The PDK used here is ASAP7 with modified .lib files: the timing, capacitance and power values were changed, while the .lef, .gds and wire RC files are unchanged. All results below are for the modified .lib, and differ from what the original PDK gives.

File: src/rtl/membrane_update_unit.sv
// ============================================================================
// membrane_update_unit
// ----------------------------------------------------------------------------
// Purpose:
//   Handles one neuron per time step. It sums the neuron's per-synapse-class
//   IPSC currents with saturation and adds the sum to the membrane potential,
//   again with saturation. It then applies refractory hold, the threshold test
//   and reset. The result goes to the neuron-state writeback, tagged with the
//   neuron ID.
//   All data is signed fixed point: INTEGER_WIDTH integer bits and
//   DATA_WIDTH_FRAC fractional bits.
//
// Ports:
//   i_clock, i_reset       rising-edge clock, asynchronous active-high reset
//   i_start, o_startReady  begin a neuron (accepted only while idle)
//   i_noInput              neuron has no IPSC contributions this step
//   i_neuronIdIn           ID tag, latched at start
//   i_vmemIn/i_vthIn/i_vresetIn  membrane, threshold and reset potentials
//   i_refIn, i_refPeriod   remaining refractory steps / reload value on spike
//   i_ipscIn, i_ipscValid, i_ipscLast, o_ipscReady  IPSC contribution stream
//   o_vmemOut, o_refOut, o_spikeOut, o_neuronIdOut  updated neuron state
//   o_outValid, i_outReady result handshake
// ============================================================================
module membrane_update_unit #(
    parameter int INTEGER_WIDTH   = 32,
    parameter int DATA_WIDTH_FRAC = 32,
    parameter int DATA_WIDTH      = INTEGER_WIDTH + DATA_WIDTH_FRAC,
    parameter int REF_WIDTH       = 8,
    parameter int NID_WIDTH       = 16
) (
    input  logic                         i_clock,
    input  logic                         i_reset,
    input  logic                         i_start,
    output logic                         o_startReady,
    input  logic                         i_noInput,
    input  logic [NID_WIDTH-1:0]         i_neuronIdIn,
    input  logic signed [DATA_WIDTH-1:0] i_vmemIn,
    input  logic signed [DATA_WIDTH-1:0] i_vthIn,
    input  logic signed [DATA_WIDTH-1:0] i_vresetIn,
    input  logic [REF_WIDTH-1:0]         i_refIn,
    input  logic [REF_WIDTH-1:0]         i_refPeriod,
    input  logic signed [DATA_WIDTH-1:0] i_ipscIn,
    input  logic                         i_ipscValid,
    input  logic                         i_ipscLast,
    output logic                         o_ipscReady,
    output logic signed [DATA_WIDTH-1:0] o_vmemOut,
    output logic [REF_WIDTH-1:0]         o_refOut,
    output logic                         o_spikeOut,
    output logic [NID_WIDTH-1:0]         o_neuronIdOut,
    output logic                         o_outValid,
    input  logic                         i_outReady
);

    typedef enum logic [1:0] {
        IDLE   = 2'd0,
        ACCUM  = 2'd1,
        UPDATE = 2'd2,
        HOLD   = 2'd3
    } state_t;

    localparam logic signed [DATA_WIDTH-1:0] SAT_MAX = {1'b0, {(DATA_WIDTH-1){1'b1}}};
    localparam logic signed [DATA_WIDTH-1:0] SAT_MIN = {1'b1, {(DATA_WIDTH-1){1'b0}}};
    localparam logic [REF_WIDTH-1:0]         REF_ONE = {{(REF_WIDTH-1){1'b0}}, 1'b1};

    state_t                         r_state;
    state_t                         w_nextState;

    logic signed [DATA_WIDTH-1:0]   r_vmem;
    logic signed [DATA_WIDTH-1:0]   r_vth;
    logic signed [DATA_WIDTH-1:0]   r_vreset;
    logic [REF_WIDTH-1:0]           r_ref;
    logic [REF_WIDTH-1:0]           r_refPeriod;
    logic [NID_WIDTH-1:0]           r_neuronId;
    logic signed [DATA_WIDTH-1:0]   r_acc;

    logic signed [DATA_WIDTH-1:0]   r_vmemOut;
    logic [REF_WIDTH-1:0]           r_refOut;
    logic                           r_spikeOut;
    logic [NID_WIDTH-1:0]           r_neuronIdOut;
    logic                           r_outValid;

    logic signed [DATA_WIDTH-1:0]   w_accSum;
    logic signed [DATA_WIDTH-1:0]   w_vnew;
    logic                           w_fire;

    // Saturating signed add. Overflow is only possible when both operands
    // have the same sign and the wrapped result has the other sign. The clamp
    // direction then follows the operands' shared sign.
    function automatic logic signed [DATA_WIDTH-1:0] satAdd(
        input logic signed [DATA_WIDTH-1:0] a,
        input logic signed [DATA_WIDTH-1:0] b
    );
        logic signed [DATA_WIDTH-1:0] s;
        s = a + b;
        if ((a[DATA_WIDTH-1] == b[DATA_WIDTH-1]) && (s[DATA_WIDTH-1] != a[DATA_WIDTH-1]))
            return a[DATA_WIDTH-1] ? SAT_MIN : SAT_MAX;
        else
            return s;
    endfunction

    // Next accumulator value, the candidate membrane potential, and the
    // signed threshold test that decides whether the neuron fires.
    always_comb begin
        w_accSum = satAdd(r_acc, i_ipscIn);
        w_vnew   = satAdd(r_vmem, r_acc);
        w_fire   = (w_vnew >= r_vth);
    end

    // State register. An asynchronous reset returns to IDLE from any state
    // and drops the neuron that was in flight.
    always_ff @(posedge i_clock or posedge i_reset) begin
        if (i_reset)
            r_state <= IDLE;
        else
            r_state <= w_nextState;
    end

    // Next-state logic and the two ready strobes. The ready strobes come
    // straight from the current state, so they are valid in the same cycle.
    always_comb begin
        w_nextState  = r_state;
        o_startReady = 1'b0;
        o_ipscReady  = 1'b0;
        case (r_state)
            IDLE: begin
                o_startReady = 1'b1;
                if (i_start)
                    w_nextState = i_noInput ? UPDATE : ACCUM;
            end
            ACCUM: begin
                o_ipscReady = 1'b1;
                if (i_ipscValid && i_ipscLast)
                    w_nextState = UPDATE;
            end
            UPDATE: begin
                w_nextState = HOLD;
            end
            HOLD: begin
                if (i_outReady)
                    w_nextState = IDLE;
            end
            default: begin
                w_nextState = IDLE;
            end
        endcase
    end

    // Datapath: latch neuron parameters at start and accumulate IPSCs.
    // The single UPDATE cycle computes the registered result. That result
    // stays frozen through HOLD until downstream accepts it.
    always_ff @(posedge i_clock or posedge i_reset) begin
        if (i_reset) begin
            r_vmem        <= '0;
            r_vth         <= '0;
            r_vreset      <= '0;
            r_ref         <= '0;
            r_refPeriod   <= '0;
            r_neuronId    <= '0;
            r_acc         <= '0;
            r_vmemOut     <= '0;
            r_refOut      <= '0;
            r_spikeOut    <= 1'b0;
            r_neuronIdOut <= '0;
            r_outValid    <= 1'b0;
        end else begin
            case (r_state)
                IDLE: begin
                    if (i_start) begin
                        r_vmem      <= i_vmemIn;
                        r_vth       <= i_vthIn;
                        r_vreset    <= i_vresetIn;
                        r_ref       <= i_refIn;
                        r_refPeriod <= i_refPeriod;
                        r_neuronId  <= i_neuronIdIn;
                        r_acc       <= '0;
                    end
                end
                ACCUM: begin
                    if (i_ipscValid)
                        r_acc <= w_accSum;
                end
                UPDATE: begin
                    // A refractory neuron holds at reset and ignores its
                    // input current for this step.
                    if (r_ref != '0) begin
                        r_vmemOut  <= r_vreset;
                        r_refOut   <= r_ref - REF_ONE;
                        r_spikeOut <= 1'b0;
                    end else if (w_fire) begin
                        r_vmemOut  <= r_vreset;
                        r_refOut   <= r_refPeriod;
                        r_spikeOut <= 1'b1;
                    end else begin
                        r_vmemOut  <= w_vnew;
                        r_refOut   <= '0;
                        r_spikeOut <= 1'b0;
                    end
                    r_neuronIdOut <= r_neuronId;
                    r_outValid    <= 1'b1;
                end
                HOLD: begin
                    if (i_outReady)
                        r_outValid <= 1'b0;
                end
                default: begin
                    r_outValid <= 1'b0;
                end
            endcase
        end
    end

    assign o_vmemOut     = r_vmemOut;
    assign o_refOut      = r_refOut;
    assign o_spikeOut    = r_spikeOut;
    assign o_neuronIdOut = r_neuronIdOut;
    assign o_outValid    = r_outValid;

endmodule

File: config.mk
export PLATFORM = asap7
export DESIGN_NAME = membrane_update_unit
export DESIGN_NICKNAME = d
export VERILOG_FILES = /design/src/rtl/membrane_update_unit.sv
export SDC_FILE = /design/constraint.sdc
export NUM_CORES = 1
export LEC_CHECK = 0
export ABC_CLOCK_PERIOD_IN_PS = 4490
export BUFFER_PORTS_ARGS = -buffer_cell BUFx2_ASAP7_75t_R
export CAP_MARGIN = 10
export CORE_ASPECT_RATIO = 0.6
export CORE_UTILIZATION = 40
export CORNER = WC
export CTS_CLUSTER_DIAMETER = 40
export DETAILED_ROUTE_END_ITERATION = 10
export PLACE_DENSITY_LB_ADDON = 0.1
export SYNTH_ARGS = -nofsm -noshare
export SYNTH_HDL_FRONTEND = slang
export SYNTH_SLANG_ARGS = --single-unit
export WC_NLDM_LIB_FILES = /design/modified/asap7sc7p5t_AO_RVT_SS_nldm_211120.lib /design/modified/asap7sc7p5t_INVBUF_RVT_SS_nldm_220122.lib /design/modified/asap7sc7p5t_OA_RVT_SS_nldm_211120.lib /design/modified/asap7sc7p5t_SIMPLE_RVT_SS_nldm_211120.lib /design/modified/asap7sc7p5t_SEQ_RVT_SS_nldm_220123.lib
File: constraint.sdc
# times in ps, capacitances in fF
create_clock -name i_clock -period 4490 [get_ports i_clock]
set_input_delay 898 -clock i_clock [delete_from_list [all_inputs] [get_ports i_clock]]
set_output_delay 898 -clock i_clock [all_outputs]
set_load 5 [all_outputs]
File: asap7_excerpts/config.mk
# From asap7/config.mk (excerpt)
# A value set with ?= is a default, which the design's own settings replace.
export DONT_USE_CELLS          = *x1p*_ASAP7* *xp*_ASAP7*
export DONT_USE_CELLS          += SDF* ICG*
export IO_PLACER_H             ?= M4
export IO_PLACER_V             ?= M5
export MIN_ROUTING_LAYER       ?= M2
export MIN_CLK_ROUTING_LAYER   ?= M4
export MAX_ROUTING_LAYER       ?= M7
File: asap7_excerpts/tech.lef
# From asap7/lef/asap7_tech_1x_201209.lef (excerpt)
LAYER M1
  TYPE ROUTING ;
  DIRECTION VERTICAL ;
  PITCH 0.036 ;
  WIDTH 0.018 ;
END M1
LAYER M2
  TYPE ROUTING ;
  DIRECTION HORIZONTAL ;
  WIDTH 0.018 ;
  PITCH 0.045 0.036 ;
END M2
LAYER M3
  TYPE ROUTING ;
  DIRECTION VERTICAL ;
  PITCH 0.036 ;
  WIDTH 0.018 ;
END M3
LAYER M4
  TYPE ROUTING ;
  DIRECTION HORIZONTAL ;
  PITCH 0.048 ;
  WIDTH 0.024 ;
END M4
LAYER M5
  TYPE ROUTING ;
  DIRECTION VERTICAL ;
  PITCH 0.048 ;
  WIDTH 0.024 ;
END M5
LAYER M6
  TYPE ROUTING ;
  DIRECTION HORIZONTAL ;
  PITCH 0.064 ;
  WIDTH 0.032 ;
END M6
LAYER M7
  TYPE ROUTING ;
  DIRECTION VERTICAL ;
  PITCH 0.064 ;
  WIDTH 0.032 ;
  TYPE ROUTING ;
  DIRECTION VERTICAL ;
END M7
# From asap7/lef/asap7sc7p5t_28_R_1x_220121a.lef (excerpt)
SITE asap7sc7p5t
  CLASS CORE ;
  SIZE 0.054 BY 0.270 ;
END asap7sc7p5t
File: asap7_excerpts/setRC.tcl
# From asap7/setRC.tcl (excerpt)
# Resistance in kohm and capacitance in fF, per um of wire. Final timing uses extracted values instead.
set_layer_rc -layer M2 -resistance 4.62311E-02 -capacitance 1.84542E-01
set_layer_rc -layer M3 -resistance 3.63251E-02 -capacitance 1.53955E-01
set_layer_rc -layer M4 -resistance 2.03083E-02 -capacitance 1.89434E-01
set_layer_rc -layer M5 -resistance 1.93005E-02 -capacitance 1.71593E-01
set_layer_rc -layer M6 -resistance 1.18619E-02 -capacitance 1.76146E-01
set_layer_rc -layer M7 -resistance 1.25311E-02 -capacitance 1.47030E-01
set_wire_rc -signal -resistance 3.23151E-02 -capacitance 1.73323E-01
set_wire_rc -clock -resistance 5.13971E-02 -capacitance 1.44549E-01
File: asap7_excerpts/modified/cells.lib
/* modified .lib: these are not the original PDK's values */
/* Excerpt of the modified library that the flow read. Cells: for some kinds of gate, the type with
   the most instances after synthesis of run 1. Some cells of the worst setup path after layout of
   run 1 are included. Some of that path's arcs have their delay table, with only the index points
   near the path's slews and loads. Where several tables fit an arc's edges, the slowest sets its
   delay; tables that set no delay on this path are left out. The other tables are samples, cut to
   their first index points. All files have the units and conditions of the first. Everything else
   is left out. */
/* /design/modified/asap7sc7p5t_AO_RVT_SS_nldm_211120.lib (modified) */
library (asap7sc7p5t_AO_RVT_SS_nldm_211120) {
  delay_model : table_lookup;
  capacitive_load_unit (1,ff);
  leakage_power_unit : "1pW";
  time_unit : "1ps";
  voltage_unit : "1V";
  input_threshold_pct_fall : 50;
  input_threshold_pct_rise : 50;
  nom_voltage : 0.63;
  output_threshold_pct_fall : 50;
  output_threshold_pct_rise : 50;
  slew_lower_threshold_pct_fall : 10;
  slew_lower_threshold_pct_rise : 10;
  slew_upper_threshold_pct_fall : 90;
  slew_upper_threshold_pct_rise : 90;
  lu_table_template (delay_template_7x7_x1) {
    variable_1 : input_net_transition;
    variable_2 : total_output_net_capacitance;
  }
  cell (AO21x1_ASAP7_75t_R) {
    area : 0.08748;
    leakage_power () {
      value : 2313.58;
    }
    pin (Y) {
      direction : output;
      function : "(A1 * A2) + (B)";
    }
    pin (A1) {
      direction : input;
      capacitance : 0.653423;
    }
    pin (A2) {
      direction : input;
      capacitance : 0.67088;
    }
    pin (B) {
      direction : input;
      capacitance : 0.672009;
    }
  }
  cell (AO221x1_ASAP7_75t_R) {
    area : 0.1458;
    pin (Y) {
      direction : output;
      function : "(A1 * A2) + (B1 * B2) + (C)";
      timing () {
        related_pin : "B2";
        timing_sense : positive_unate;
        timing_type : combinational;
        when : "(A1 * !A2 * B1 * !C)";
        cell_rise (delay_template_7x7_x1) {
          index_1 ("40, 80");
          index_2 ("0.72, 1.44, 2.88");
          values ( \
            "61.7387, 70.3777, 85.427", \
            "73.7036, 82.6191, 98.0118" \
          );
        }
      }
    }
    pin (A1) {
      direction : input;
      capacitance : 0.555187;
    }
    pin (A2) {
      direction : input;
      capacitance : 0.513928;
    }
    pin (B1) {
      direction : input;
      capacitance : 0.614243;
    }
    pin (B2) {
      direction : input;
      capacitance : 0.572847;
    }
    pin (C) {
      direction : input;
      capacitance : 0.568827;
    }
  }
}
/* /design/modified/asap7sc7p5t_INVBUF_RVT_SS_nldm_220122.lib (modified) */
library (asap7sc7p5t_INVBUF_RVT_SS_nldm_211120) {
  lu_table_template (delay_template_7x7_x1) {
    variable_1 : input_net_transition;
    variable_2 : total_output_net_capacitance;
  }
  cell (BUFx2_ASAP7_75t_R) {
    area : 0.0729;
    leakage_power () {
      value : 2074.49;
    }
    pin (Y) {
      direction : output;
      function : "A";
    }
    pin (A) {
      direction : input;
      capacitance : 0.622995;
    }
  }
  cell (BUFx3_ASAP7_75t_R) {
    area : 0.08748;
    pin (Y) {
      direction : output;
      function : "A";
      timing () {
        related_pin : "A";
        timing_sense : positive_unate;
        timing_type : combinational;
        cell_rise (delay_template_7x7_x1) {
          index_1 ("160, 320");
          index_2 ("11.52, 23.04, 46.08, 92.16");
          values ( \
            "108.676, 142.028, 207.865, 339.942", \
            "134.9, 167.881, 233.913, 366.662" \
          );
        }
      }
    }
    pin (A) {
      direction : input;
      capacitance : 0.72288;
    }
  }
  cell (INVx1_ASAP7_75t_R) {
    area : 0.04374;
    leakage_power () {
      value : 721.301;
    }
    pin (Y) {
      direction : output;
      function : "!A";
      timing () {
        related_pin : "A";
        timing_sense : negative_unate;
        timing_type : combinational;
        cell_rise (delay_template_7x7_x1) {
          index_1 ("5, 10, 20");
          index_2 ("0.72, 1.44, 2.88");
          values ( \
            "14.1092, 20.7651, 33.9078", \
            "16.6218, 23.3236, 36.4814", \
            "21.5982, 28.4409, 41.6282" \
          );
        }
      }
    }
    pin (A) {
      direction : input;
      capacitance : 0.61928;
    }
  }
}
/* /design/modified/asap7sc7p5t_OA_RVT_SS_nldm_211120.lib (modified) */
library (asap7sc7p5t_OA_RVT_SS_nldm_211120) {
  lu_table_template (delay_template_7x7_x1) {
    variable_1 : input_net_transition;
    variable_2 : total_output_net_capacitance;
  }
  power_lut_template (power_template_7x7_x1) {
    variable_1 : input_transition_time;
    variable_2 : total_output_net_capacitance;
  }
  cell (OA21x2_ASAP7_75t_R) {
    area : 0.10206;
    leakage_power () {
      value : 2320.98;
    }
    pin (Y) {
      direction : output;
      function : "(A1 * B) + (A2 * B)";
      timing () {
        related_pin : "B";
        timing_sense : positive_unate;
        timing_type : combinational;
        when : "(A1 * !A2)";
        cell_rise (delay_template_7x7_x1) {
          index_1 ("20, 40");
          index_2 ("1.44, 2.88");
          values ( \
            "32.7713, 38.1596", \
            "37.3744, 42.7594" \
          );
        }
      }
      internal_power () {
        related_pin : "B";
        when : "(!A1 * A2)";
        rise_power (power_template_7x7_x1) {
          index_1 ("5, 10");
          index_2 ("1.44, 2.88");
          values ( \
            "0.129395, 0.135079", \
            "0.127584, 0.133068" \
          );
        }
      }
    }
    pin (A1) {
      direction : input;
      capacitance : 0.569436;
    }
    pin (A2) {
      direction : input;
      capacitance : 0.602646;
    }
    pin (B) {
      direction : input;
      capacitance : 0.590085;
    }
  }
}
/* /design/modified/asap7sc7p5t_SIMPLE_RVT_SS_nldm_211120.lib (modified) */
library (asap7sc7p5t_SIMPLE_RVT_SS_nldm_211120) {
  lu_table_template (delay_template_7x7_x1) {
    variable_1 : input_net_transition;
    variable_2 : total_output_net_capacitance;
  }
  power_lut_template (power_template_7x7_x1) {
    variable_1 : input_transition_time;
    variable_2 : total_output_net_capacitance;
  }
  cell (AND2x2_ASAP7_75t_R) {
    area : 0.08748;
    leakage_power () {
      value : 1964.86;
    }
    pin (Y) {
      direction : output;
      function : "(A * B)";
    }
    pin (A) {
      direction : input;
      capacitance : 0.411696;
    }
    pin (B) {
      direction : input;
      capacitance : 0.451157;
    }
  }
  cell (AND4x1_ASAP7_75t_R) {
    area : 0.10206;
    pin (Y) {
      direction : output;
      function : "(A * B * C * D)";
      timing () {
        related_pin : "C";
        timing_sense : positive_unate;
        timing_type : combinational;
        cell_rise (delay_template_7x7_x1) {
          index_1 ("40, 80");
          index_2 ("0.72, 1.44");
          values ( \
            "87.2484, 98.5952", \
            "99.0166, 110.679" \
          );
        }
      }
    }
    pin (A) {
      direction : input;
      capacitance : 0.508816;
    }
    pin (B) {
      direction : input;
      capacitance : 0.470066;
    }
    pin (C) {
      direction : input;
      capacitance : 0.466724;
    }
    pin (D) {
      direction : input;
      capacitance : 0.484363;
    }
  }
  cell (MAJx2_ASAP7_75t_R) {
    area : 0.13122;
    leakage_power () {
      value : 3228.78;
    }
    pin (Y) {
      direction : output;
      function : "(A * B) + (A * C) + (B * C)";
      timing () {
        related_pin : "A";
        timing_sense : positive_unate;
        timing_type : combinational;
        cell_rise (delay_template_7x7_x1) {
          index_1 ("5, 10");
          index_2 ("1.44, 2.88");
          values ( \
            "31.71, 37.5995", \
            "33.2354, 39.1085" \
          );
        }
      }
    }
    pin (A) {
      direction : input;
      capacitance : 0.633703;
    }
    pin (B) {
      direction : input;
      capacitance : 1.1927;
    }
    pin (C) {
      direction : input;
      capacitance : 1.00619;
    }
  }
  cell (NAND2x1_ASAP7_75t_R) {
    area : 0.08748;
    leakage_power () {
      value : 856.716;
    }
    pin (Y) {
      direction : output;
      function : "(!A) + (!B)";
      internal_power () {
        related_pin : "B";
        rise_power (power_template_7x7_x1) {
          index_1 ("5, 10");
          index_2 ("0.72, 1.44");
          values ( \
            "0.156382, 0.161274", \
            "0.14996, 0.156084" \
          );
        }
      }
    }
    pin (A) {
      direction : input;
      capacitance : 0.887903;
    }
    pin (B) {
      direction : input;
      capacitance : 0.887466;
    }
  }
  cell (NAND2x2_ASAP7_75t_R) {
    area : 0.1458;
    pin (Y) {
      direction : output;
      function : "(!A) + (!B)";
      timing () {
        related_pin : "A";
        timing_sense : negative_unate;
        timing_type : combinational;
        cell_rise (delay_template_7x7_x1) {
          index_1 ("160, 320");
          index_2 ("5.76, 11.52, 23.04, 46.08");
          values ( \
            "101.553, 136.675, 190.346, 287.74", \
            "138.97, 186.775, 260.348, 370.402" \
          );
        }
      }
    }
    pin (A) {
      direction : input;
      capacitance : 1.71957;
    }
    pin (B) {
      direction : input;
      capacitance : 1.83451;
    }
  }
  cell (NOR2x1_ASAP7_75t_R) {
    area : 0.08748;
    leakage_power () {
      value : 1054.97;
    }
    pin (Y) {
      direction : output;
      function : "(!A * !B)";
      timing () {
        related_pin : "A";
        timing_sense : negative_unate;
        timing_type : combinational;
        cell_rise (delay_template_7x7_x1) {
          index_1 ("5, 10, 20");
          index_2 ("0.72, 1.44");
          values ( \
            "19.8015, 26.4046", \
            "22.1191, 28.7712", \
            "26.1311, 32.833" \
          );
        }
      }
    }
    pin (A) {
      direction : input;
      capacitance : 1.16585;
    }
    pin (B) {
      direction : input;
      capacitance : 1.18501;
    }
  }
  cell (OR2x2_ASAP7_75t_R) {
    area : 0.08748;
    leakage_power () {
      value : 2887.28;
    }
    pin (Y) {
      direction : output;
      function : "(A) + (B)";
      timing () {
        related_pin : "A";
        timing_sense : positive_unate;
        timing_type : combinational;
        cell_rise (delay_template_7x7_x1) {
          index_1 ("5, 10");
          index_2 ("1.44, 2.88, 5.76");
          values ( \
            "45.058, 54.2232, 70.8115", \
            "48.3106, 57.4671, 74.1076" \
          );
        }
      }
    }
    pin (A) {
      direction : input;
      capacitance : 0.482495;
    }
    pin (B) {
      direction : input;
      capacitance : 0.496557;
    }
  }
  cell (TIEHIx1_ASAP7_75t_R) {
    area : 0.04374;
    leakage_power () {
      value : 1.34294;
    }
    pin (H) {
      direction : output;
      function : "1";
    }
  }
  cell (XNOR2x2_ASAP7_75t_R) {
    area : 0.16038;
    leakage_power () {
      value : 2820.77;
    }
    pin (Y) {
      direction : output;
      function : "(A * B) + (!A * !B)";
    }
    pin (A) {
      direction : input;
      capacitance : 0.920235;
    }
    pin (B) {
      direction : input;
      capacitance : 0.875967;
    }
  }
  cell (XOR2x2_ASAP7_75t_R) {
    area : 0.16038;
    pin (Y) {
      direction : output;
      function : "(A * !B) + (!A * B)";
      timing () {
        related_pin : "B";
        timing_sense : negative_unate;
        timing_type : combinational;
        when : "A";
        cell_rise (delay_template_7x7_x1) {
          index_1 ("80, 160, 320");
          index_2 ("5.76, 11.52");
          values ( \
            "152.44, 186.116", \
            "177.322, 211.03", \
            "211.207, 245.062" \
          );
        }
      }
    }
    pin (A) {
      direction : input;
      capacitance : 0.8642;
    }
    pin (B) {
      direction : input;
      capacitance : 0.919179;
    }
  }
}
/* /design/modified/asap7sc7p5t_SEQ_RVT_SS_nldm_220123.lib (modified) */
library (asap7sc7p5t_SEQ_RVT_SS_nldm_220123) {
  lu_table_template (delay_template_7x7) {
    variable_1 : input_net_transition;
    variable_2 : total_output_net_capacitance;
  }
  power_lut_template (passive_power_template_7x1) {
    variable_1 : input_transition_time;
  }
  cell (DFFASRHQNx1_ASAP7_75t_R) {
    area : 0.37908;
    leakage_power () {
      value : 4444.87;
    }
    pin (QN) {
      direction : output;
      function : "IQN";
      timing () {
        related_pin : "CLK";
        timing_sense : non_unate;
        timing_type : rising_edge;
        cell_fall (delay_template_7x7) {
          index_1 ("10, 20, 40");
          index_2 ("5.76, 11.52");
          values ( \
            "127.549, 160.578", \
            "131.278, 164.287", \
            "138.247, 171.291" \
          );
        }
      }
    }
    pin (CLK) {
      direction : input;
      capacitance : 0.468701;
      internal_power () {
        when : "(!D * !RESETN * !SETN * !QN)";
        rise_power (passive_power_template_7x1) {
          index_1 ("5, 10");
          values ( \
            "0.341751, 0.339221" \
          );
        }
      }
    }
    pin (D) {
      direction : input;
      capacitance : 0.570036;
    }
    pin (RESETN) {
      direction : input;
      capacitance : 0.760347;
    }
    pin (SETN) {
      direction : input;
      capacitance : 1.10852;
    }
    ff (IQN,IQNN) {
      clear : "!SETN";
      clocked_on : "CLK";
      next_state : "!D";
      preset : "!RESETN";
    }
  }
}
(results with the modified .lib)
# --- Use of the excerpt's cells after synthesis of run 1 ---
synth_cell_usage:
  columns: ["lib_cell", "count", "area_um2"]
  rows:
  - ["OA21x2", 396, 40.416]
  - ["DFFASRHQNx1", 380, 144.050]
  - ["NAND2x1", 342, 29.918]
  - ["INVx1", 283, 12.378]
  - ["AO21x1", 243, 21.258]
  - ["BUFx2", 169, 12.320]
  - ["XNOR2x2", 162, 25.982]
  - ["OR2x2", 154, 13.472]
  - ["AND2x2", 129, 11.285]
  - ["XOR2x2", 105, 16.840]
  - ["MAJx2", 96, 12.597]
  - ["NOR2x1", 82, 7.173]
  - ["AND4x1", 73, 7.450]
  - ["AO221x1", 43, 6.269]
  - ["BUFx3", 16, 1.400]
  - ["NAND2x2", 1, 0.146]
  - ["TIEHIx1", 1, 0.044]
  - ["other types (31)", 650, 80.788]
  - ["all cells", 3325, 443.786]

# --- Worst setup path after layout of run 1, arc by arc ---
# Loads are pin plus wire capacitance. Wire resistance can move a delay away from a plain table lookup.
layout_path_start:
  path_kind: "register to register"
  launch_clock_arrival_ps: 169.0
layout_arcs:
  columns: ["lib_cell", "pins", "edge_in_out", "wire_delay_in_ps", "in_slew_ps", "fanout", "load_cap_fF", "arc_delay_ps", "t_out_ps"]
  rows:
  - ["DFFASRHQNx1", "CLK to QN", "rise to fall", 0.0, 35.9, 8, 7.62, 147.3, 316.3]
  - ["XOR2x2", "B to Y", "fall to rise", 0.4, 108.8, 7, 6.80, 166.6, 483.3]
  - ["AND4x2", "A to Y", "rise to rise", 2.2, 105.9, 4, 4.05, 151.1, 636.6]
  - ["AND4x1", "B to Y", "rise to rise", 0.4, 82.3, 3, 3.18, 136.0, 773.0]
  - ["AND5x2", "E to Y", "rise to rise", 0.8, 103.6, 2, 2.05, 134.0, 907.8]
  - ["OAI21x1", "B to Y", "rise to fall", 0.2, 55.8, 19, 16.48, 87.5, 995.4]
  - ["NAND2x2", "A to Y", "fall to rise", 7.2, 162.2, 23, 19.21, 172.1, 1174.7]
  - ["BUFx3", "A to Y", "rise to rise", 2.2, 235.3, 41, 30.45, 168.2, 1345.2]
  - ["AO221x1", "B1 to Y", "rise to rise", 3.2, 220.3, 2, 1.97, 130.3, 1478.7]
  - ["AND5x1", "E to Y", "rise to rise", 0.1, 62.7, 2, 1.85, 132.2, 1610.9]
  - ["AND4x1", "B to Y", "rise to rise", 0.3, 71.1, 2, 1.47, 109.6, 1720.7]
  - ["AND4x1", "A to Y", "rise to rise", 0.1, 60.2, 2, 1.44, 104.7, 1825.5]
  - ["AND4x1", "C to Y", "rise to rise", 0.1, 58.8, 1, 0.65, 91.7, 1917.4]
  - ["AO221x1", "B2 to Y", "rise to rise", 0.1, 40.2, 2, 1.92, 75.3, 1992.7]
  - ["AND3x1", "C to Y", "rise to rise", 0.3, 56.0, 2, 1.89, 92.4, 2085.5]
  - ["OA21x2", "A2 to Y", "rise to rise", 0.2, 65.0, 30, 25.61, 112.5, 2198.2]
  - ["BUFx3", "A to Y", "rise to rise", 1.0, 189.7, 31, 26.48, 147.0, 2346.2]
  - ["AO221x1", "A1 to Y", "rise to rise", 21.0, 202.9, 1, 0.64, 125.1, 2492.3]
  - ["OA21x2", "B to Y", "rise to rise", 0.0, 37.1, 1, 0.61, 33.6, 2525.9]
layout_path_end:
  arrival_time_ps: 2525.9
  t_required_ps: 4621.7
  path_slack_ps: 2095.8

(results with the modified .lib)
==> results.sh, run 1 <==
export IMPL_portBuffers=386
export IMPL_ys_async_sr_fraction_pct=100.0
export IMPL_post_drt_wl_per_cell_um=3.125
export IMPL_wirelength_um=13190
export IMPL_via_per_inst=8.292
export IMPL_drcViolationCount=0
export IMPL_htreeDepth=1
export IMPL_synth_cell_types=48
export IMPL_critical_path_slowest_cell="NAND2x2"
export IMPL_yosys_warnings=1
export IMPL_m3_length_um=5496
export IMPL_fillers=5918
export IMPL_ant_nets=0
export IMPL_fp_dieW_um=45.00
export IMPL_start_util_pct=40.30
export IMPL_fp_dieH_um=27.80
export IMPL_grt_max_degree=88
export IMPL_hold_class="reg -> reg"
export IMPL_synthCells=3325
export IMPL_ys_ff_latch=380
export IMPL_cts_buffer_depth=3
export IMPL_antennaDiodeCount=0
export IMPL_fin_skew_ps=19.13
export IMPL_wl_m2_um=5768
export IMPL_cts_buffers=20
export IMPL_grt_busiest_layer="M2"
export IMPL_arrival_ps=2526
export IMPL_ys_flop_type="DFFASRHQNx1"
export IMPL_cp_start_kind="flop"
export IMPL_wl_m4_um=1476
export IMPL_cts_hold_buf=0
export IMPL_final_util_pct=45.12
export IMPL_worst_slew_pin_slew_ps=267.1
export IMPL_path_max_fanout=41
export IMPL_end_kind="flop"
export IMPL_grt_util_m4_pct=4.127
export IMPL_slew_violations=0
export IMPL_cp_required_ps=4622
export IMPL_max_freq_mhz=417.7
export IMPL_use_m3_pct=21.28
export IMPL_first_iter_violations=815
export IMPL_grt_use_total_pct=12.25
export IMPL_grt_pass1_wl_um=18840
export IMPL_ir_worst_vdd_v=0.0008201
export IMPL_fp_row_count=95
export IMPL_setup_viol=0
export IMPL_cpMostUsedCell="AND4x1"
export IMPL_setup_ws_ps=2096
export IMPL_grt_use_m2_pct=33.01
export IMPL_dieArea_um2=1251
export IMPL_relSlewSlack_pct=16.54
export IMPL_ys_seq_area_share_pct=32.46
export IMPL_synth_cell_area_um2=443.8
export IMPL_dr_pass1_iters=4
export IMPL_ioPinCount=387
export IMPL_finalCritPeriodShare_pct=53.32
export IMPL_hold_viol_final=0
export IMPL_gr_total_overflow=0
export IMPL_status="complete, no violations"
export IMPL_clkSlewWorstSetupHoldPaths_ps=36
export IMPL_slowest_delay_ps=172
export IMPL_post_cts_resized=0
export IMPL_dp_hpwl_um=10540
export IMPL_clk_latency_ps=171
export IMPL_setup_tns_ps=0
export IMPL_place_congestion=0.6053
export IMPL_first_global_vias=29773
export IMPL_max_cap_violations=0
export IMPL_grt_setup_unrepaired="no"
export IMPL_clockRootBuffer="BUFx16f"
export IMPL_worstPathCellList="XOR2x2 -> AND4x2 -> AND4x1 -> AND5x2 -> OAI21x1 -> NAND2x2 -> BUFx3 -> AO221x1 -> AND5x1 -> AND4x1 -> AND4x1 -> AND4x1 -> AO221x1 -> AND3x1 -> OA21x2 -> BUFx3 -> AO221x1 -> OA21x2"
export IMPL_cts_tree="built"
export IMPL_synthToLayoutAreaGrowth_pct=11.96
export IMPL_min_period_ps=2394
export IMPL_critPathKind="reg -> reg"
export IMPL_postCtsSetupBuffers=0
export IMPL_drive_gt1_share_pct=41.00
export IMPL_p_leak_nw=5157
export IMPL_vias=35002
export IMPL_cts_sinks=380
export IMPL_powerDensity_nw_per_um2=2045
export IMPL_fin_nets=4266
export IMPL_core_area_um2=1101
export IMPL_dp_slack_ps=2146
export IMPL_avgSynthCellArea_um2=0.1335
-- metrics by stage --
stage / hold WS (ps) / std cells / cell area [um^2] / total power, mW
6_report: 84.23 / 4221 / 496.8 / 1.016
3_3_place_gp: 83.97 / 4185 / 486.1 / 0.9374
2_1_floorplan: 80.86 / 3704 / 460.4 / 0.8468
3_5_place_dp: 83.80 / 4185 / 486.1 / 0.9363
4_1_cts: 83.84 / 4221 / 496.8 / 1.012
5_1_grt: 86.70 / 4221 / 496.8 / 1.047
-- worst max-delay path, delay by kind of cell (launching register included) --
family                    cells  cell delay (ps)
DFF                           1              147
xor gates and xnor gates      1              167
and+or+nand+nor               9             1124
buffers and inverters         2              315
AOI/OAI and AO/OA             6              564
-- report_power, final --
part	internal, mW	switching, mW	leakage (nW)
combinational	0.336	0.334	3820
sequential	0.217	0.0482	1090
clock	0.0448	0.0317	247
-- cells in the final DEF, fill, tap and decap left out, types with 4 or more instances in the layout --
| cell | Yosys | routed |
|---|---|---|
| NOR2x1 | 82 | 82 |
| NAND2x1 | 342 | 341 |
| NAND3x1 | 8 | 8 |
| AND2x2 | 129 | 129 |
| OA21x2 | 396 | 396 |
| OAI21x1 | 106 | 106 |
| OA211x2 | 51 | 51 |
| OA31x2 | 8 | 8 |
| INVx1 | 283 | 285 |
| AO22x1 | 20 | 20 |
| DFFASRHQNx1 | 380 | 380 |
| XOR2x2 | 105 | 105 |
| OR2x2 | 154 | 154 |
| OA22x2 | 8 | 8 |
| TIEHIx1 | 1 | 380 |
| AO31x2 | 9 | 9 |
| BUFx24 | 0 | 18 |
| AO21x1 | 243 | 241 |
| OR3x1 | 44 | 44 |
| OA222x2 | 22 | 22 |
| MAJx2 | 96 | 96 |
| BUFx3 | 16 | 6 |
| XNOR2x2 | 162 | 162 |
| BUFx5 | 0 | 11 |
| BUFx10 | 0 | 5 |
| AO32x1 | 50 | 50 |
| AOI211x1 | 13 | 13 |
| OR5x1 | 4 | 4 |
| AO222x2 | 5 | 5 |
| OAI22x1 | 51 | 51 |
| AO221x1 | 43 | 43 |
| AND5x1 | 12 | 12 |
| AOI21x1 | 71 | 71 |
| AND4x1 | 73 | 73 |
| AO211x2 | 12 | 12 |
| AND3x1 | 102 | 102 |
| BUFx2 | 169 | 407 |
| OR4x1 | 19 | 19 |
| AOI22x1 | 15 | 15 |
| NOR3x1 | 5 | 5 |
-- final timing paths --
check / start / to / slack (ps) / cells after the start
setup reg to reg: r_acc[42] / o_refOut[2] / 2096 / 18
min in group asynchronous: i_reset / r_vreset[33] / 764 / 2
max in group asynchronous: i_reset / r_vmem[5] / 3115 / 5
hold / removal: o_vmemOut[14] / o_vmemOut[14] / 84 / 1
hold reg to reg: o_vmemOut[14] / o_vmemOut[14] / 84 / 1
setup / recovery: r_acc[42] / o_refOut[2] / 2096 / 18
-- routing by layer --
layer	vias up	share of wire, %
M6	0	0.023
M1	12510	-
M3	2203	42
M2	19947	44
M4	338	11
M7	-	0
M5	4	3.4
-- cell usage after synthesis (all sizes together) (5+ instances only) --
master / count / area, um^2
OA21: 396 / 40.42
DFFASRHQN: 380 / 144.1
NAND2: 343 / 30.06
INV: 283 / 12.38
AO21: 244 / 21.36
BUF: 188 / 14.10
XNOR2: 162 / 25.98
OR2: 154 / 13.47
AND2: 129 / 11.28
OAI21: 106 / 12.36
XOR2: 105 / 16.84
AND3: 102 / 8.923
MAJ: 96 / 12.60
NOR2: 82 / 7.173
AND4: 74 / 7.567
AOI21: 71 / 8.281
OA211: 51 / 5.949
OAI22: 51 / 7.436
AO32: 50 / 5.832
OR3: 44 / 3.849
AO221: 43 / 6.269
OA222: 22 / 3.849
AO22: 20 / 2.624
OR4: 20 / 2.056
AOI22: 15 / 2.187
AND5: 13 / 1.691
AOI211: 13 / 2.274
AO211: 12 / 2.799
AO31: 9 / 2.100
NAND3: 8 / 1.283
OA22: 8 / 1.166
OA31: 8 / 1.750
AO222: 5 / 0.8748
NOR3: 5 / 0.8019
-- cells by family after synthesis --
logic type      share of synthesized area (%)
simple gates                            19.97
other cells                          0.009856
compound gates                          29.01
xor+xnor                                9.649
flops                                   32.46
fa+ha+maj                               2.931
buf+inv                                 5.966
-- flip-flops by register name, summed over array words and instances, names as in the netlist, 16 cells and up --
signal         count
r_vth             64
r_vreset          64
r_neuronId        16
r_vmem            64
r_acc             64
o_neuronIdOut     16
o_vmemOut         64
-- cell type report --
type	instances	area, um^2	share of cell area, %
flip-flops and latches	380	144.1	28.99
repair buffers	431	32.73	6.588
multi-input cells	2473	273.3	55.01
clock buffers	24	9.390	1.890
well taps	238	6.940	1.397
inverters	283	12.41	2.497
clock inverters	12	1.400	0.2817
tie cells	380	16.62	3.345
Power figures use the tool's default switching activity.
==> run 2: changes to the inputs <==
ABC_CLOCK_PERIOD_IN_PS = 2010   (was 4490)
clock period = 2010 ps   (was 4490 ps; I/O delays follow)
(results with the modified .lib)
==> results.sh, run 2 (synthesis gave the netlist of run 1 again) <==
export IMPL_internal_power_mw=1.355
export IMPL_p_leak_nw=5280
export IMPL_dp_hpwl_um=10670
export IMPL_finalCritPeriodShare_pct=98.34
export IMPL_cp_required_ps=2140
export IMPL_end_kind="flop"
export IMPL_slew_violations=0
export IMPL_fp_row_count=95
export IMPL_cts_buffer_depth=3
export IMPL_clkPwrFrac_pct=7.7
export IMPL_max_freq_mhz=505.9
export IMPL_place_congestion=0.6207
export IMPL_grt_use_total_pct=12.31
export IMPL_powerDensity_nw_per_um2=4572
export IMPL_layout_commonest_cell="BUFx2"
export IMPL_clkSlewWorstSetupHoldPaths_ps=37
export IMPL_most_common_layout_cells="BUFx2 (444), OA21x2 (396), DFFASRHQNx1 (380), TIEHIx1 (380), NAND2x1 (341)"
export IMPL_combPwrFrac_pct=66.8
export IMPL_dp_cells=4220
export IMPL_fin_skew_ps=18.88
export IMPL_dieArea_um2=1251
export IMPL_wirelength_um=13320
export IMPL_portBuffers=386
export IMPL_grt_setup_unrepaired="no"
export IMPL_ir_worst_vdd_v=0.001750
export IMPL_clockRootBuffer="BUFx16f"
export IMPL_drive_gt1_share_pct=41.86
export IMPL_core_area_um2=1101
export IMPL_grt_max_degree=91
export IMPL_gr_total_overflow=0
export IMPL_hold_ws_ps=83.57
export IMPL_clk_latency_ps=169
export IMPL_instances_no_fill=4273
export IMPL_drcViolationCount=0
export IMPL_cts_sinks=380
export IMPL_ant_nets=0
export IMPL_cts_tree="built"
export IMPL_vias=35507
export IMPL_cp_start_kind="flop"
export IMPL_arrival_ps=2106
export IMPL_first_global_vias=29611
export IMPL_path_max_fanout=24
export IMPL_worst_slew_pin_slew_ps=298.2
export IMPL_final_util_pct=45.60
export IMPL_swShare_pct=40.77
export IMPL_fillers=5950
export IMPL_critPathKind="reg -> reg"
export IMPL_setup_ws_ps=33.32
export IMPL_via_per_inst=8.310
export IMPL_htreeDepth=1
export IMPL_hold_class="reg -> reg"
export IMPL_slowest_delay_ps=150
export IMPL_first_iter_violations=987
export IMPL_finalPower_mw=2.296
export IMPL_fin_area_um2=502.2
export IMPL_dr_pass1_iters=4
export IMPL_cts_buffers=20
export IMPL_fin_nets=4318
export IMPL_dp_slack_ps=26.95
export IMPL_placed_cell_area_um2=489.4
export IMPL_fp_dieH_um=27.80
export IMPL_post_drt_wl_per_cell_um=3.118
export IMPL_setup_viol=0
export IMPL_relSlewSlack_pct=6.800
export IMPL_ioPinCount=387
export IMPL_max_cap_violations=0
export IMPL_start_util_pct=40.30
export IMPL_antennaDiodeCount=0
export IMPL_min_period_ps=1977
export IMPL_synthToLayoutAreaGrowth_pct=13.15
export IMPL_fp_dieW_um=45.00
export IMPL_grt_pass1_wl_um=18880
export IMPL_seqPwrFrac_pct=25.5
export IMPL_setup_tns_ps=0
export IMPL_critical_path_slowest_cell="XOR2x2"
export IMPL_status="complete, no violations"
export IMPL_worstPathCellList="XOR2x2 -> AND4x1 -> AND4x2 -> AND5x2 -> OAI21x1 -> BUFx2 -> AO32x1 -> NAND3x1 -> AND5x1 -> AND4x1 -> AND3x1 -> AND4x1 -> AO221x1 -> AND3x1 -> OA21x2 -> BUFx6f -> AND3x1 -> AO21x2"
export IMPL_hold_viol_final=0
export IMPL_switching_power_mw=0.9360
==> run 2: cell types whose count changed in the layout (fill, tap and decap cells not counted), moves of 3 or more <==
cell | before | now
BUFx2 | 407 | 444
BUFx6f | 3 | 9
BUFx3 | 6 | 10
INVx6 | 1 | 4
==> run 2: power groups by stage <==
stage / clock (mW) / sequential, mW / combinational, mW
floorplan: 0 / 0.566 / 1.31
global placement: 0 / 0.593 / 1.51
detailed placement: 0 / 0.593 / 1.51
CTS: 0.178 / 0.585 / 1.52
global route: 0.184 / 0.592 / 1.59
finish: 0.176 / 0.585 / 1.53
==> run 2: layer usage <==
layer	part of all wire, %	GRT usage, %	wire [um]
M3	42	21.33	5546
M4	11	4.002	1493
M5	3.5	2.204	471
M6	0	0	0
M7	0	0	0
M2	44	33.34	5812
==> run 2: worst max-delay path: cells and delay by family (launching register included) <==
kind	cells	cell delay, ps
compound gates	5	381
xor+xnor	1	150
buf+inv	2	185
flops	1	138
simple gates	10	1074
==> run 2: worst paths after layout <==
kind,start,end,slack [ps],cells after the start
setup / recovery,r_acc[44],o_spikeOut,33,18
hold / removal,o_vmemOut[14],o_vmemOut[14],84,1
setup reg to reg,r_acc[44],o_spikeOut,33,18
hold reg to reg,o_vmemOut[14],o_vmemOut[14],84,1
max in group asynchronous,i_reset,o_neuronIdOut[2],1247,4
min in group asynchronous,i_reset,r_vreset[37],295,2
==> run 2: area by class of cell <==
cell class | instances | area, um^2 | area share [%]
inverters | 283 | 12.45 | 2.480
clock buffers | 26 | 9.739 | 1.939
clock inverters | 10 | 1.473 | 0.2932
multi-input cells | 2474 | 273.4 | 54.45
tie cells | 380 | 16.62 | 3.310
flip-flops and latches | 380 | 144.1 | 28.69
repair buffers | 482 | 37.44 | 7.456
well taps | 238 | 6.940 | 1.382
==> run 2: what timing repair did <==
action                     CTS  global route
setup endpoints to repair    0            33
hold buffers                 0             0
hold endpoints to repair     0             0
setup buffers                0            16
resized for setup            0             6
==> run 3: changes to the inputs <==
CAP_MARGIN = 20   (was 10)
CTS_CLUSTER_DIAMETER = default   (was 40)
RECOVER_POWER = 25   (was default)
(results with the modified .lib)
==> results.sh, run 3 (synthesis gave the netlist of run 1 again) <==
export IMPL_setup_ws_ps=33.32
export IMPL_wl_m4_um=1477
export IMPL_cp_required_ps=2139
export IMPL_clkPwrFrac_pct=7.7
export IMPL_hold_viol_final=0
export IMPL_dp_hpwl_um=10670
export IMPL_fin_nets=4318
export IMPL_via_per_inst=8.300
export IMPL_critical_path_slowest_cell="XOR2x2"
export IMPL_portBuffers=386
export IMPL_cts_hold_buf=0
export IMPL_fp_row_count=95
export IMPL_setup_viol=0
export IMPL_switching_power_mw=0.9360
export IMPL_fp_dieW_um=45.00
export IMPL_drcViolationCount=0
export IMPL_clockRootBuffer="BUFx16f"
export IMPL_p_leak_nw=5269
export IMPL_cts_buffers=20
export IMPL_gr_total_overflow=0
export IMPL_drive_gt1_share_pct=41.81
export IMPL_dp_slack_ps=26.95
export IMPL_min_path_cells=1
export IMPL_cp_start_kind="flop"
export IMPL_cts_sinks=380
export IMPL_max_cap_violations=1
export IMPL_grt_max_degree=91
export IMPL_finalCritPeriodShare_pct=98.34
export IMPL_powerDensity_nw_per_um2=4577
export IMPL_clkSlewWorstSetupHoldPaths_ps=36
export IMPL_first_global_vias=29611
export IMPL_grt_use_total_pct=12.31
export IMPL_post_drt_wl_per_cell_um=3.120
export IMPL_crit_buf_inv=2
export IMPL_grt_pass1_wl_um=18880
export IMPL_internal_power_mw=1.355
export IMPL_slowest_delay_ps=151
export IMPL_hold_ws_ps=83.53
export IMPL_rr_worst_depth=18
export IMPL_crit_cells=18
export IMPL_most_common_layout_cells="BUFx2 (450), OA21x2 (396), DFFASRHQNx1 (380), TIEHIx1 (380), NAND2x1 (342)"
export IMPL_dr_pass1_iters=4
export IMPL_min_period_ps=1977
export IMPL_clk_latency_ps=169
export IMPL_seqPwrFrac_pct=25.5
export IMPL_max_freq_mhz=505.9
export IMPL_grt_setup_unrepaired="no"
export IMPL_synthToLayoutAreaGrowth_pct=13.07
export IMPL_finalPower_mw=2.297
export IMPL_end_kind="flop"
export IMPL_swShare_pct=40.75
export IMPL_ir_worst_vdd_v=0.001751
export IMPL_violations="max-capacitance violations, max-slew violations"
export IMPL_htreeDepth=1
export IMPL_relSlewSlack_pct=-256.8
export IMPL_status="finished, violations left"
export IMPL_fin_skew_ps=18.23
export IMPL_hold_class="reg -> reg"
export IMPL_critical_path_top_delay_family="simple AND/OR/NAND/NOR gates"
export IMPL_wl_m2_um=5832
export IMPL_wirelength_um=13330
export IMPL_dieArea_um2=1251
export IMPL_worst_slew_pin_slew_ps=1142
export IMPL_core_area_um2=1101
export IMPL_arrival_ps=2106
export IMPL_worstPathCellList="XOR2x2 -> AND4x1 -> AND4x2 -> AND5x2 -> OAI21x1 -> BUFx2 -> AO32x1 -> NAND3x1 -> AND5x1 -> AND4x1 -> AND3x1 -> AND4x1 -> AO221x1 -> AND3x1 -> OA21x2 -> BUFx6f -> AND3x1 -> AO21x2"
export IMPL_slew_violations=259
export IMPL_path_max_fanout=24
export IMPL_layout_commonest_cell="BUFx2"
export IMPL_ant_nets=0
export IMPL_fp_dieH_um=27.80
export IMPL_antennaDiodeCount=0
export IMPL_setup_tns_ps=0
export IMPL_dp_cells=4220
export IMPL_start_util_pct=40.30
export IMPL_fillers=5959
export IMPL_vias=35465
export IMPL_critPathKind="reg -> reg"
export IMPL_cts_tree="built"
export IMPL_instances_no_fill=4273
export IMPL_combPwrFrac_pct=66.8
export IMPL_ioPinCount=387
export IMPL_m3_length_um=5552
export IMPL_first_iter_violations=968
export IMPL_highest_layer="M5"
export IMPL_cts_buffer_depth=3
export IMPL_place_congestion=0.6207
==> run 3: cell count changes in the layout (fill, tap and decap cells not counted) <==
cell     change
NAND2x1      +1
INVx1        +1
INVx6        -1
BUFx3        -1
BUFx6f       -1
NAND2x2      -1
BUFx2        +6
BUFx5        -4
==> run 3: power by group through the flow <==
| stage | clock network [mW] | logic (mW) | registers, mW |
|---|---|---|---|
| floorplan | 0 | 1.31 | 0.566 |
| global placement | 0 | 1.51 | 0.593 |
| detailed placement | 0 | 1.51 | 0.593 |
| CTS | 0.178 | 1.52 | 0.585 |
| global route | 0.184 | 1.59 | 0.592 |
| finish | 0.176 | 1.53 | 0.586 |
==> run 3: final timing paths <==
kind	from	end	slack, ps
setup / recovery	r_acc[44]	o_spikeOut	33
min in group asynchronous	i_reset	r_vreset[43]	573
hold / removal	o_vmemOut[14]	o_vmemOut[14]	84
setup reg to reg	r_acc[44]	o_spikeOut	33
max in group asynchronous	i_reset	r_acc[7]	554
hold reg to reg	o_vmemOut[14]	o_vmemOut[14]	84
==> run 3: layer usage <==
| metal | track usage (%) | vias up |
|---|---|---|
| M5 | 2.204 | 0 |
| M4 | 4.002 | 342 |
| M2 | 33.34 | 20181 |
| M7 | 0 | - |
| M3 | 21.33 | 2325 |
| M1 | - | 12617 |
| M6 | 0 | 0 |
==> run 3: final cells by class <==
class / count / area (um^2) / area share [%]
tap: 238 / 6.940 / 1.383
timing repair buffer: 482 / 37.18 / 7.410
clock buffer: 26 / 9.739 / 1.941
tie: 380 / 16.62 / 3.313
inverter: 283 / 12.38 / 2.467
sequential: 380 / 144.1 / 28.71
clock inverter: 10 / 1.473 / 0.2935
multi-input combinational: 2474 / 273.4 / 54.49
==> run 3: worst register-to-register path: stages, from the launching register on <==
cell	delay, ps
DFFASRHQNx1	138
XOR2x2	151
AND4x1	129
AND4x2	138
AND5x2	133
OAI21x1	71
BUFx2	97
AO32x1	101
NAND3x1	57
AND5x1	127
AND4x1	110
AND3x1	105
AND4x1	101
AO221x1	72
AND3x1	90
OA21x2	93
BUFx6f	92
AND3x1	90
AO21x2	47
==> run 3: through the flow <==
stage / util (%) / instance area [um^2]
after global placement: 44.45 / 489.4
after CTS: 45.47 / 500.6
after detailed placement: 44.45 / 489.4
final: 45.57 / 501.8
after global routing: 45.57 / 501.8
after floorplan: - / 460.4
==> run 3: repair_timing <==
item / in CTS / in global routing
setup buffers: 0 / 16
setup endpoints to repair: 0 / 33
gates resized for setup: 0 / 6
